File: src/rtl/mmio_user_io.sv
// Generic circular-buffer FIFO with combinational head (out_dat shows mem[rd_ptr]).
// Latency: an entry written at one edge can be read from the next cycle; nothing bypasses the buffer.
// Backpressure: in_rdy stays high when full if the same cycle pops; a push offered while in_rdy is low is lost.
module fifo #(
    parameter int WIDTH = 8,
    parameter int DEPTH = 8
) (
    input  logic             clk,
    input  logic             rst,
    input  logic             in_vld,
    input  logic [WIDTH-1:0] in_dat,
    output logic             in_rdy,
    output logic             out_vld,
    output logic [WIDTH-1:0] out_dat,
    input  logic             out_rdy
);
    localparam int AW = $clog2(DEPTH);
    localparam logic [AW:0] FULL_CNT = (AW+1)'(DEPTH);

    logic [WIDTH-1:0] mem [DEPTH];
    logic [AW-1:0]    rd_ptr;
    logic [AW-1:0]    wr_ptr;
    logic [AW:0]      count;
    logic             push;
    logic             pop;

    assign out_vld = (count != '0);
    assign out_dat = mem[rd_ptr];
    assign pop     = out_vld && out_rdy;
    assign in_rdy  = (count != FULL_CNT) || pop;
    assign push    = in_vld && in_rdy;

    always_ff @(posedge clk) begin
        if (push)
            mem[wr_ptr] <= in_dat;
    end

    // DEPTH is a power of two, so the pointers wrap by overflow.
    always_ff @(posedge clk) begin
        if (rst) begin
            rd_ptr <= '0;
            wr_ptr <= '0;
            count  <= '0;
        end else begin
            if (push)
                wr_ptr <= wr_ptr + AW'(1);
            if (pop)
                rd_ptr <= rd_ptr + AW'(1);
            case ({push, pop})
                2'b10:   count <= count + (AW+1)'(1);
                2'b01:   count <= count - (AW+1)'(1);
                default: count <= count;
            endcase
        end
    end
endmodule

// User IO slave for the 0x8000_00xx region: counters, button-event FIFO, switches, LEDs.
// Latency: load data is registered, valid the cycle after re; stores take effect at the sampling edge.
// Backpressure: none toward the CPU; button events arriving at a full FIFO with no pop are dropped.
module mmio_user_io #(
    parameter int FIFO_DEPTH = 8,
    parameter int N_BUTTONS  = 3,
    parameter int N_SWITCHES = 2,
    parameter int N_LEDS     = 6
) (
    input  logic                  clk,
    input  logic                  rst,
    input  logic [7:0]            addr,
    input  logic                  re,
    input  logic                  we,
    input  logic [31:0]           wdata,
    output logic [31:0]           rdata,
    input  logic                  inst_retire,
    input  logic [N_BUTTONS-1:0]  clean_buttons,
    input  logic [N_SWITCHES-1:0] switches,
    output logic [N_LEDS-1:0]     leds
);
    localparam logic [5:0] W_CYCLE = 6'h04;  // 0x10
    localparam logic [5:0] W_INST  = 6'h05;  // 0x14
    localparam logic [5:0] W_CRST  = 6'h06;  // 0x18
    localparam logic [5:0] W_EMPTY = 6'h08;  // 0x20
    localparam logic [5:0] W_POP   = 6'h09;  // 0x24
    localparam logic [5:0] W_SW    = 6'h0A;  // 0x28
    localparam logic [5:0] W_LEDW  = 6'h0C;  // 0x30
    localparam logic [5:0] W_LEDR  = 6'h0D;  // 0x34

    logic [5:0]           word;
    logic [31:0]          cycle_cnt;
    logic [31:0]          inst_cnt;
    logic [N_BUTTONS-1:0] btn_prev;
    logic [N_BUTTONS-1:0] rise;
    logic                 fifo_in_rdy;
    logic                 fifo_vld;
    logic [N_BUTTONS-1:0] fifo_head;
    logic                 pop_req;
    logic [31:0]          rd_mux;

    assign word    = 6'(addr >> 2);
    assign rise    = clean_buttons & ~btn_prev;
    assign pop_req = re && (word == W_POP);

    fifo #(
        .WIDTH (N_BUTTONS),
        .DEPTH (FIFO_DEPTH)
    ) u_btn_fifo (
        .clk     (clk),
        .rst     (rst),
        .in_vld  (|rise),
        .in_dat  (rise),
        .in_rdy  (fifo_in_rdy),
        .out_vld (fifo_vld),
        .out_dat (fifo_head),
        .out_rdy (pop_req)
    );

    always_comb begin
        rd_mux = '0;
        case (word)
            W_CYCLE: rd_mux = cycle_cnt;
            W_INST:  rd_mux = inst_cnt;
            W_EMPTY: rd_mux = 32'(!fifo_vld);
            W_POP:   rd_mux = fifo_vld ? 32'(fifo_head) : '0;
            W_SW:    rd_mux = 32'(switches);
            W_LEDR:  rd_mux = 32'(leds);
            default: rd_mux = '0;
        endcase
    end

    // Resetting btn_prev to all ones keeps a button held through reset from raising an event.
    always_ff @(posedge clk) begin
        if (rst) begin
            cycle_cnt <= '0;
            inst_cnt  <= '0;
            btn_prev  <= '1;
            leds      <= '0;
            rdata     <= '0;
        end else begin
            btn_prev <= clean_buttons;
            if (we && (word == W_CRST)) begin
                cycle_cnt <= '0;
                inst_cnt  <= '0;
            end else begin
                cycle_cnt <= cycle_cnt + 32'd1;
                inst_cnt  <= inst_cnt + 32'(inst_retire);
            end
            if (we && (word == W_LEDW))
                leds <= N_LEDS'(wdata);
            if (re)
                rdata <= rd_mux;
        end
    end

    logic unused_ok;
    assign unused_ok = fifo_in_rdy;
endmodule

File: config.mk
export PLATFORM = asap7
export DESIGN_NAME = mmio_user_io
export DESIGN_NICKNAME = d
export VERILOG_FILES = /design/src/rtl/mmio_user_io.sv
export SDC_FILE = /design/constraint.sdc
export NUM_CORES = 1
export LEC_CHECK = 0
export BUFFER_PORTS_ARGS = -buffer_cell BUFx2_ASAP7_75t_R
export CAP_MARGIN = 20
export CORE_MARGIN = 1.5
export CORE_UTILIZATION = 55
export CORNER = TC
export DETAILED_ROUTE_END_ITERATION = 6
export PLACE_DENSITY = 0.82
export REMOVE_ABC_BUFFERS = 1
export SYNTH_ARGS = -nofsm -noshare
export SYNTH_HDL_FRONTEND = slang
export SYNTH_SLANG_ARGS = --single-unit
export TNS_END_PERCENT = 5
File: constraint.sdc
# times in ps, capacitances in fF
create_clock -name clk -period 400 [get_ports clk]
set_input_delay 80 -clock clk [delete_from_list [all_inputs] [get_ports clk]]
set_output_delay 80 -clock clk [all_outputs]
set_load 2 [all_outputs]
# Yosys cells after proc, flatten, opt, wreduce, memory -nomap -nowiden
# Memory sizes are Yosys's and may differ from the RTL's. A register that Yosys moved wholly into a read port is not among the register bits.
# Cells that the tools add are included.
dict set report word_totals {
  regBits 115
  mem_bits_rw 24
  out_inout_bits 38
  memories 1
}
dict set report classes {
  n_addsub 6
  n_eq_ne 11
  n_mux 7
  bitwise 2
  reduce_logical 11
}
# memory depth word_bits read_ports rd_ports_with_merged_regs write_ports line_no
set mem_list {}
lappend mem_list {u_btn_fifo.mem 8 3 1 1 1 20} ;# logic [WIDTH-1:0] mem [DEPTH];
# operator n
set op_table {}
lappend op_table {{32-bit case mux with 6 select lines} 1}
lappend op_table {{32-bit by 1-bit adder with 32-bit output} 1}
lappend op_table {{32-bit by 1-bit adder with 32-bit output, second input constant} 1}
lappend op_table {{6-bit by 4-bit == test with 1-bit output, second input constant} 5}
lappend op_table {{6-bit by 3-bit == test with 1-bit output, second input constant} 3}
lappend op_table {{3-bit two-way mux} 3}
lappend op_table {{4-bit case mux with 2 select lines} 1}
lappend op_table {{3-bit by 1-bit adder with 3-bit output, second input constant} 2}
lappend op_table {{1-bit logical AND} 5}
lappend op_table {{4-bit by 1-bit adder with 4-bit output, second input constant} 1}
lappend op_table {{4-bit != test, second input constant} 1}
lappend op_table {{4-bit nonzero test} 1}
lappend op_table {{4-bit by 1-bit subtractor with 4-bit output, second input constant} 1}
lappend op_table {{3-bit AND} 1}
lappend op_table {{3-bit NOT} 1}
lappend op_table {{3-bit OR reduction} 1}
lappend op_table {{2-bit by 1-bit == test with 1-bit output, second input constant} 1}
lappend op_table {{2-bit == test, second input constant} 1}
lappend op_table {{1-bit two-way mux} 2}
lappend op_table {{2-bit nonzero test} 1}
lappend op_table {{2-bit OR reduction} 1}
lappend op_table {{1-bit logical NOT} 1}
lappend op_table {{1-bit logical OR} 1}

# Longest topological paths before layout
# Gate-level depths: netlist (run 1).
dict set report depth {
  depth_word 7
  depth_mapped 10
  ltp_nobuf 9
}

# By module
# A second synthesis (run 1) with hierarchy kept.
dict set report hier_totals {
  hier_cells 801
  hier_area_um2 102.585
}
# mod n_inst cells_each area_each_um2 seq_area_each_um2
set modules_own_cells {}
lappend modules_own_cells {mmio_user_io 1 577 75.452 30.618}
lappend modules_own_cells {fifo 1 224 27.133 10.789}

# Least setup slack after synthesis (run 1)
# OpenSTA, ideal clock, no wires.
dict set report synth_timing {
  path_kind {in2reg}
  startpoint {in addr[6]}
  endpoint {reg u_btn_fifo.count[2]}
  setup_time_ps 19.8
  arrival_ps 341.2
  path_slack_ps 39.0
  cell_stages 10
  n_path_buf 1
  cell_sequence {OR2x2 > OR4x1 > BUFx3 > OR3x1 > INVx1 > FAx1 > INVx1 > OR4x1 > OA211x2 > AO21x1}
}
dict set report synth_between {
  elab_chain_cells 7
  elab_cells_between_ends 9
  cone_classes {eq/ne (3); mux (1); reduce/logical (5)}
}
# item line_no
set synth_lines {}
lappend synth_lines {{from (decl)} 69} ;# input logic [7:0] addr,
lappend synth_lines {{6-bit by 4-bit == test with 1-bit output (*)} 101} ;# assign pop_req = re && (word == W_POP);
lappend synth_lines {{1-bit logical AND (*)} 101}
lappend synth_lines {{1-bit logical AND (*)} 29} ;# assign pop = out_vld && out_rdy;
lappend synth_lines {{1-bit logical OR} 30} ;# assign in_rdy = (count != FULL_CNT) || pop;
lappend synth_lines {{1-bit logical AND} 31} ;# assign push = in_vld && in_rdy;
lappend synth_lines {{2-bit by 1-bit == test with 1-bit output or 2-bit == test (tied branches)} 49} ;# case ({push, pop})
lappend synth_lines {{4-bit case mux with 2 select lines or 2-bit nonzero test (tied branches)} n/a}
lappend synth_lines {{to (signal assigned)} 50} ;# 2'b10: count <= count + (AW+1)'(1);
lappend synth_lines {{to (signal assigned)} 51} ;# 2'b01: count <= count - (AW+1)'(1);
lappend synth_lines {{to (signal assigned)} 52} ;# default: count <= count;
lappend synth_lines {{to (decl)} 23} ;# logic [AW:0] count;
# Every way passes the cells marked *; elsewhere a longest branch is shown, timed or not.
# A chain may end at the register's enable or synchronous reset.

# Final worst setup path (run 1)
dict set report layout_timing {
  startpoint {reg inst_cnt[7]}
  endpoint {reg inst_cnt[29]}
}
dict set report layout_between {
  elab_chain_cells 1
}
# item line_no
set layout_lines {}
lappend layout_lines {{from (decl)} 90} ;# logic [31:0] inst_cnt;
lappend layout_lines {{from (signal assigned)} 145} ;# inst_cnt <= inst_cnt + 32'(inst_retire);
lappend layout_lines {{32-bit by 1-bit adder with 32-bit output} 145}
# No other way between the ends.

==> flow_metrics.tcl, run 1 <==
set metrics [dict create \
    place.gp.congestion 0.5703 \
    timing.rr.end "inst_cnt[29]" \
    p_clk_frac 0.412 \
    drt_iter0_drc 200 \
    drv_slew 0 \
    r2r_slack_ps 48 \
    drive_gt1_frac 0.3055 \
    crit_path_end_kind "flip-flop" \
    hold_path_depth 2 \
    cts_tree "built" \
    detailroute.wirelength.m4_um 200 \
    fmax_mhz 2842 \
    cts_buffers 17 \
    nets 855 \
    synth-async-reset-ratio 0 \
    cts_resized 0 \
    pin_count 88 \
    critPathKind "flip-flop to flip-flop" \
    clk_path_buf_depth 2 \
    wl_per_cell_um 2.025 \
    clock_latency_ps 84 \
    hold_end "btn_prev[2]" \
    n_antenna_cell 0 \
    switching_share 0.2306 \
    synth.ff_latch_count 142 \
    clock-root-buffer "BUFx4" \
    syn_area_um2 101.0 \
    setup_violations 0 \
    viasPerCell 7.751 \
    critPathArrivalTime_ps 429 \
    p_leak_uw 0.09789 \
    fin_skew_ps 5.529 \
    synth.distinct_cells 32 \
    syn_to_final_growth_pct 9.438 \
    synth-seq-area-share 0.4098 \
    power.internal_uw 715.2 \
    ir_drop_mv 3.143 \
    synth_ff_type "DFFHQNx1" \
    grt_overflow 0 \
    wirelength_um 1849 \
    wl_m3_um 898 \
    drv_cap 0 \
    firstDrtPassIters 4 \
    die_h_um 16.55 \
    postRouteAntennaNets 0 \
    grt_max_degree 59 \
    design_area_um2 110.6 \
    die_area_um2 274.0 \
    yosys_warnings 1 \
    grt_pass1_wl_um 3023 \
    p_comb_frac 0.089 \
    reg2reg_depth 5 \
    power_uw 929.7 \
    hold_viol_final 0 \
    groute.usage.overall 0.08138 \
    rows 49 \
    start_kind "flip-flop" \
    initial_core_util 0.5657 \
    layout_min_cycle_time_ps 351.9 \
    grt_pass1_vias 6371 \
    hold_path.class "input pin to flip-flop" \
    r2r_start "inst_cnt[7]" \
    p_seq_frac 0.499 \
    drcViolationCount 0 \
    crit_fanout 13 \
    finalCritPeriodShare 0.8797 \
    clkTransAtPathRegs_ps 15 \
    switchingPower_uw 214.4 \
    cts.sinks 142 \
    grt_setup_unrepaired "no" \
    run_status "complete, no violations" \
    port_buffers 59 \
    placed_area_um2 105.8 \
    syn-mean-instance-area_um2 0.1328 \
    crit_required_ps 477 \
    dp.final_hpwl_um 1375 \
    syn_inst 761 \
    p_per_area_nw_per_um2 8408 \
    die_w_um 16.55 \
    htreeDepth 4 \
    wl_m2_um 718 \
    cts_setup_buffers 0 \
    maxSlewHeadroom 0.3166 \
    ctsHoldBuffers 0 \
    core_um2 178.6 \
    vias 7077 \
    hp-start "clean_buttons[2]" \
    worst_pin_slew_ps 218.7 \
]
layer usage:
layer  global-route usage  up-vias  share of wire
M7                      0        -              0
M5                0.01825        0          0.017
M3                 0.1584      459           0.49
M4                0.02704       55           0.11
M6                      0        0              0
M2                 0.1918     3789           0.39
M1                      -     2774              -
worst max path at each step:
stage	from	end
2_1_floorplan	re	u_btn_fifo.count[2]
3_3_place_gp	addr[6]	u_btn_fifo.count[2]
3_5_place_dp	addr[6]	u_btn_fifo.count[2]
4_1_cts	inst_cnt[6]	inst_cnt[29]
5_1_grt	inst_cnt[6]	inst_cnt[29]
6_report	inst_cnt[7]	inst_cnt[29]
layout make-up:
cell class | instances | area (um^2)
tap | 98 | 2.858
multi-input combinational | 490 | 52.37
timing repair buffer | 74 | 5.672
sequential | 142 | 41.41
clock buffer | 26 | 4.505
clock inverter | 4 | 0.2916
fill | 862 | 68.03
inverter | 79 | 3.470
synth_stat cells, drive strengths merged (19+ instances only):
cell type | number | area [um^2]
DFFHQN | 142 | 41.41
INV | 79 | 3.455
OA211 | 55 | 6.415
OR3 | 44 | 3.849
AND3 | 57 | 5.045
BUF | 50 | 3.805
NOR2 | 19 | 1.662
AND2 | 25 | 2.187
OR4 | 32 | 3.266
NAND2 | 70 | 6.124
OAI21 | 32 | 3.732
OAI22 | 28 | 4.082
sequential cells by signal (all words and copies together) (netlist names), named ones only:
| signal | cells |
|---|---|
| u_btn_fifo.count | 4 |
| u_btn_fifo.wr_ptr | 3 |
| rdata | 32 |
| cycle_cnt | 32 |
| u_btn_fifo.rd_ptr | 3 |
| inst_cnt | 32 |
| leds | 6 |
| u_btn_fifo.mem | 24 |
| btn_prev | 3 |
cell usage in the layout, fill, tap and decap left out, types with 5 or more instances in the layout:
cell	instances
AND3x1	53
BUFx3	14
OAI21x1	32
NAND2x1	70
AND4x1	9
OR2x2	18
BUFx10	18
BUFx2	61
OA21x2	12
AO31x2	6
OR3x1	44
AO21x1	13
OA211x2	55
AO32x1	6
BUFx4f	5
XOR2x2	16
INVx1	78
AOI21x1	13
AND2x2	25
DFFHQNx1	142
OAI22x1	28
NOR2x1	19
OR5x1	17
OR4x1	32
logic make-up (layout without fill, tap and decap cells):
kind of cell,Yosys count,count (layout),share of synthesized area
compound gates,175,175,0.2165
xor+xnor,19,19,0.03016
fa+ha+maj,1,1,0.002020
buf+inv,129,183,0.07186
flops,142,142,0.4098
simple gates,295,295,0.2697
power groups by stage:
stage	Combinational (uW)	Clock, uW	Sequential, uW
floorplan	62.8	0	475
global placement	80.8	0	476
detailed placement	82.3	0	477
CTS	82.6	385	464
global route	86.7	400	464
finish	82.6	383	464
critical path, cell delays in order (launching register included):
cell and delay (ps):
DFFHQNx1 68, OR4x1 57, OR4x1 66, OR3x1 75, OR5x1 57, AND3x1 19
stage by stage:
stage | TNS, ps | utilization | hold WS (ps) | std cells | worst slack [ps]
floorplan | -1857 | - | 50.17 | 711 | -124.7
global placement | 0 | 0.5922 | 51.67 | 883 | 39.53
detailed placement | 0 | 0.5922 | 52.57 | 883 | 34.68
CTS | 0 | 0.6191 | 22.41 | 913 | 53.81
global route | 0 | 0.6191 | 19.02 | 913 | 39.26
finish | 0 | 0.6191 | 23.93 | 913 | 48.12
Note: power is estimated with default switching activity, not from simulation.
==> run 2: changes to the inputs <==
--- a/config.mk
+++ b/config.mk
@@ -5,15 +5,18 @@
 export SDC_FILE = /design/constraint.sdc
 export NUM_CORES = 1
 export LEC_CHECK = 0
+export ABC_AREA = 1
 export BUFFER_PORTS_ARGS = -buffer_cell BUFx2_ASAP7_75t_R
 export CAP_MARGIN = 20
 export CORE_MARGIN = 1.5
-export CORE_UTILIZATION = 55
+export CORE_UTILIZATION = 45
 export CORNER = TC
 export DETAILED_ROUTE_END_ITERATION = 6
-export PLACE_DENSITY = 0.82
+export PLACE_DENSITY = 0.7
 export REMOVE_ABC_BUFFERS = 1
 export SYNTH_ARGS = -nofsm -noshare
 export SYNTH_HDL_FRONTEND = slang
+export SYNTH_HIERARCHICAL = 1
+export SYNTH_MINIMUM_KEEP_SIZE = 0
 export SYNTH_SLANG_ARGS = --single-unit
 export TNS_END_PERCENT = 5
==> run 2 against run 1 <==
  * Via count up 8.3%
  * Global-route usage down 0.84 points
  * Cell count up 26%
  * Combinational power up 38%
  * Sequential power up 1%
  * Clock power up 24%
  * Non-clock buffer count up 1
  * Setup slack better by 38 ps
  * Register-to-register slack better by 38 ps
  * Critical endpoint is now u_btn_fifo/count[2]
==> flow_metrics.tcl, run 2 <==
set metrics [dict create \
    run_status "complete, no violations" \
    drcViolationCount 0 \
    setup_violations 0 \
    grt_pass1_vias 7256 \
    ir_drop_mv 4.245 \
    pre_cts_ws_ps 5.089 \
    r2r_start "u_btn_fifo/count[2]" \
    startpoint "u_btn_fifo/count[2]" \
    syn-mean-instance-area_um2 0.1198 \
    initial_core_util 0.4592 \
    critPathArrivalTime_ps 397 \
    crit_fanout 6 \
    cts_tree "built" \
    timing.rr.end "u_btn_fifo/count[2]" \
    start_kind "flip-flop" \
    cts_setup_buffers 0 \
    drv_cap 0 \
    maxSlewHeadroom 0.5683 \
    cts_resized 0 \
    use_m4 0.01935 \
    port_buffers 59 \
    hold_path.class "input pin to flip-flop" \
    vias 7664 \
    clk_path_buf_depth 2 \
    busiest_layer "M2" \
    wirelength_um 2144 \
    postRouteAntennaNets 0 \
    pin_count 88 \
    fin_skew_ps 6.024 \
    fmax_mhz 3181 \
    use_m3 0.1532 \
    die_w_um 18.93 \
    clock-root-buffer "BUFx4" \
    reg.largest.list "cycle_cnt x32, inst_cnt x32, rdata x32" \
    final_cell_mix "DFFHQNx1, INVx1, NAND2x1" \
    placed_area_um2 121.1 \
    die_area_um2 358.3 \
    p_leak_uw 0.1092 \
    design_area_um2 127.4 \
    worst_pin_slew_ps 138.2 \
    crit_path_end_kind "flip-flop" \
    reg2reg_depth 11 \
    r2r_slack_ps 86 \
    drive_gt1_frac 0.2495 \
    place.gp.congestion 0.5405 \
    rows 58 \
    wl_per_cell_um 1.864 \
    drv_slew 0 \
    die_h_um 18.93 \
    finalSetupTns_ps 0 \
    groute.usage.overall 0.07297 \
    cts_buffers 17 \
    htreeDepth 4 \
    power_uw 1060 \
    ctsHoldBuffers 0 \
    final_common_cell "DFFHQNx1" \
    finalWorstSetupSlack_ps 85.62 \
    hp-start "wdata[4]" \
    syn_area_um2 114.2 \
    n_antenna_cell 0 \
    viasPerCell 6.664 \
    grt_overflow 0 \
    clock_latency_ps 87 \
    firstDrtPassIters 3 \
    nets 1072 \
    crit_required_ps 482 \
    syn_inst 953 \
    grt_max_degree 35 \
    grt_use_m2 0.1642 \
    hold_viol_final 0 \
    hold_path_depth 2 \
    layout_min_cycle_time_ps 314.4 \
    hold_end "leds[4]" \
    clkTransAtPathRegs_ps 18 \
    cts.sinks 142 \
    drt_iter0_drc 139 \
    grt_setup_unrepaired "no" \
    syn_to_final_growth_pct 11.61 \
    finalCritPeriodShare 0.7859 \
    grt_pass1_wl_um 3459 \
    hold_ws_ps 16.52 \
    dp.final_hpwl_um 1627 \
    core_um2 248.6 \
    critPathKind "flip-flop to flip-flop" \
    p_per_area_nw_per_um2 8319 \
    yosys_warnings 33 \
]
-- run 2: layout make-up --
| class | count | area (um^2) |
|---|---|---|
| multi-input cells | 641 | 64.14 |
| flip-flops and latches | 142 | 41.41 |
| clock buffers | 23 | 5.118 |
| well taps | 116 | 3.383 |
| fillers | 1290 | 121.2 |
| clock inverters | 9 | 1.210 |
| inverters | 144 | 6.474 |
| repair buffers | 75 | 5.701 |
-- run 2: worst max-delay path by stage --
| stage | end | slack, ps |
|---|---|---|
| detailed placement | u_btn_fifo/mem[2][2] | 5 |
| finish | u_btn_fifo/count[2] | 86 |
| global route | u_btn_fifo/count[2] | 71 |
| floorplan | u_btn_fifo/count[2] | -26 |
| CTS | u_btn_fifo/count[2] | 86 |
| global placement | u_btn_fifo/mem[2][2] | 6 |
-- run 2: power breakdown --
part,switching (uW),internal (uW)
clock,192,284
sequential,16.4,454
combinational,57.9,56.2
-- run 2: critical path, stage by stage, from the launching register on --
cell and delay, ps:
DFFHQNx1 82, AND2x2 38, AOI21x1 19, NAND2x1 21, INVx1 15, FAx1 34
INVx1 19, AOI21x1 16, NOR2x1 14, NAND2x1 15, AND2x2 26, NOR2x2 11
-- run 2: metrics by stage --
step / util / instances
6_report: 0.5126 / 1150
5_1_grt: 0.5126 / 1150
4_1_cts: 0.5126 / 1150
3_5_place_dp: 0.4871 / 1118
3_3_place_gp: 0.4871 / 1118
2_1_floorplan: - / 927
-- run 2: metal layers --
metal	up-vias	share of wire	wire length [um]
M7	-	0	0
M2	4144	0.42	911
M1	3196	-	-
M6	0	0	0
M4	71	0.044	95
M5	2	0.025	53
M3	251	0.51	1084
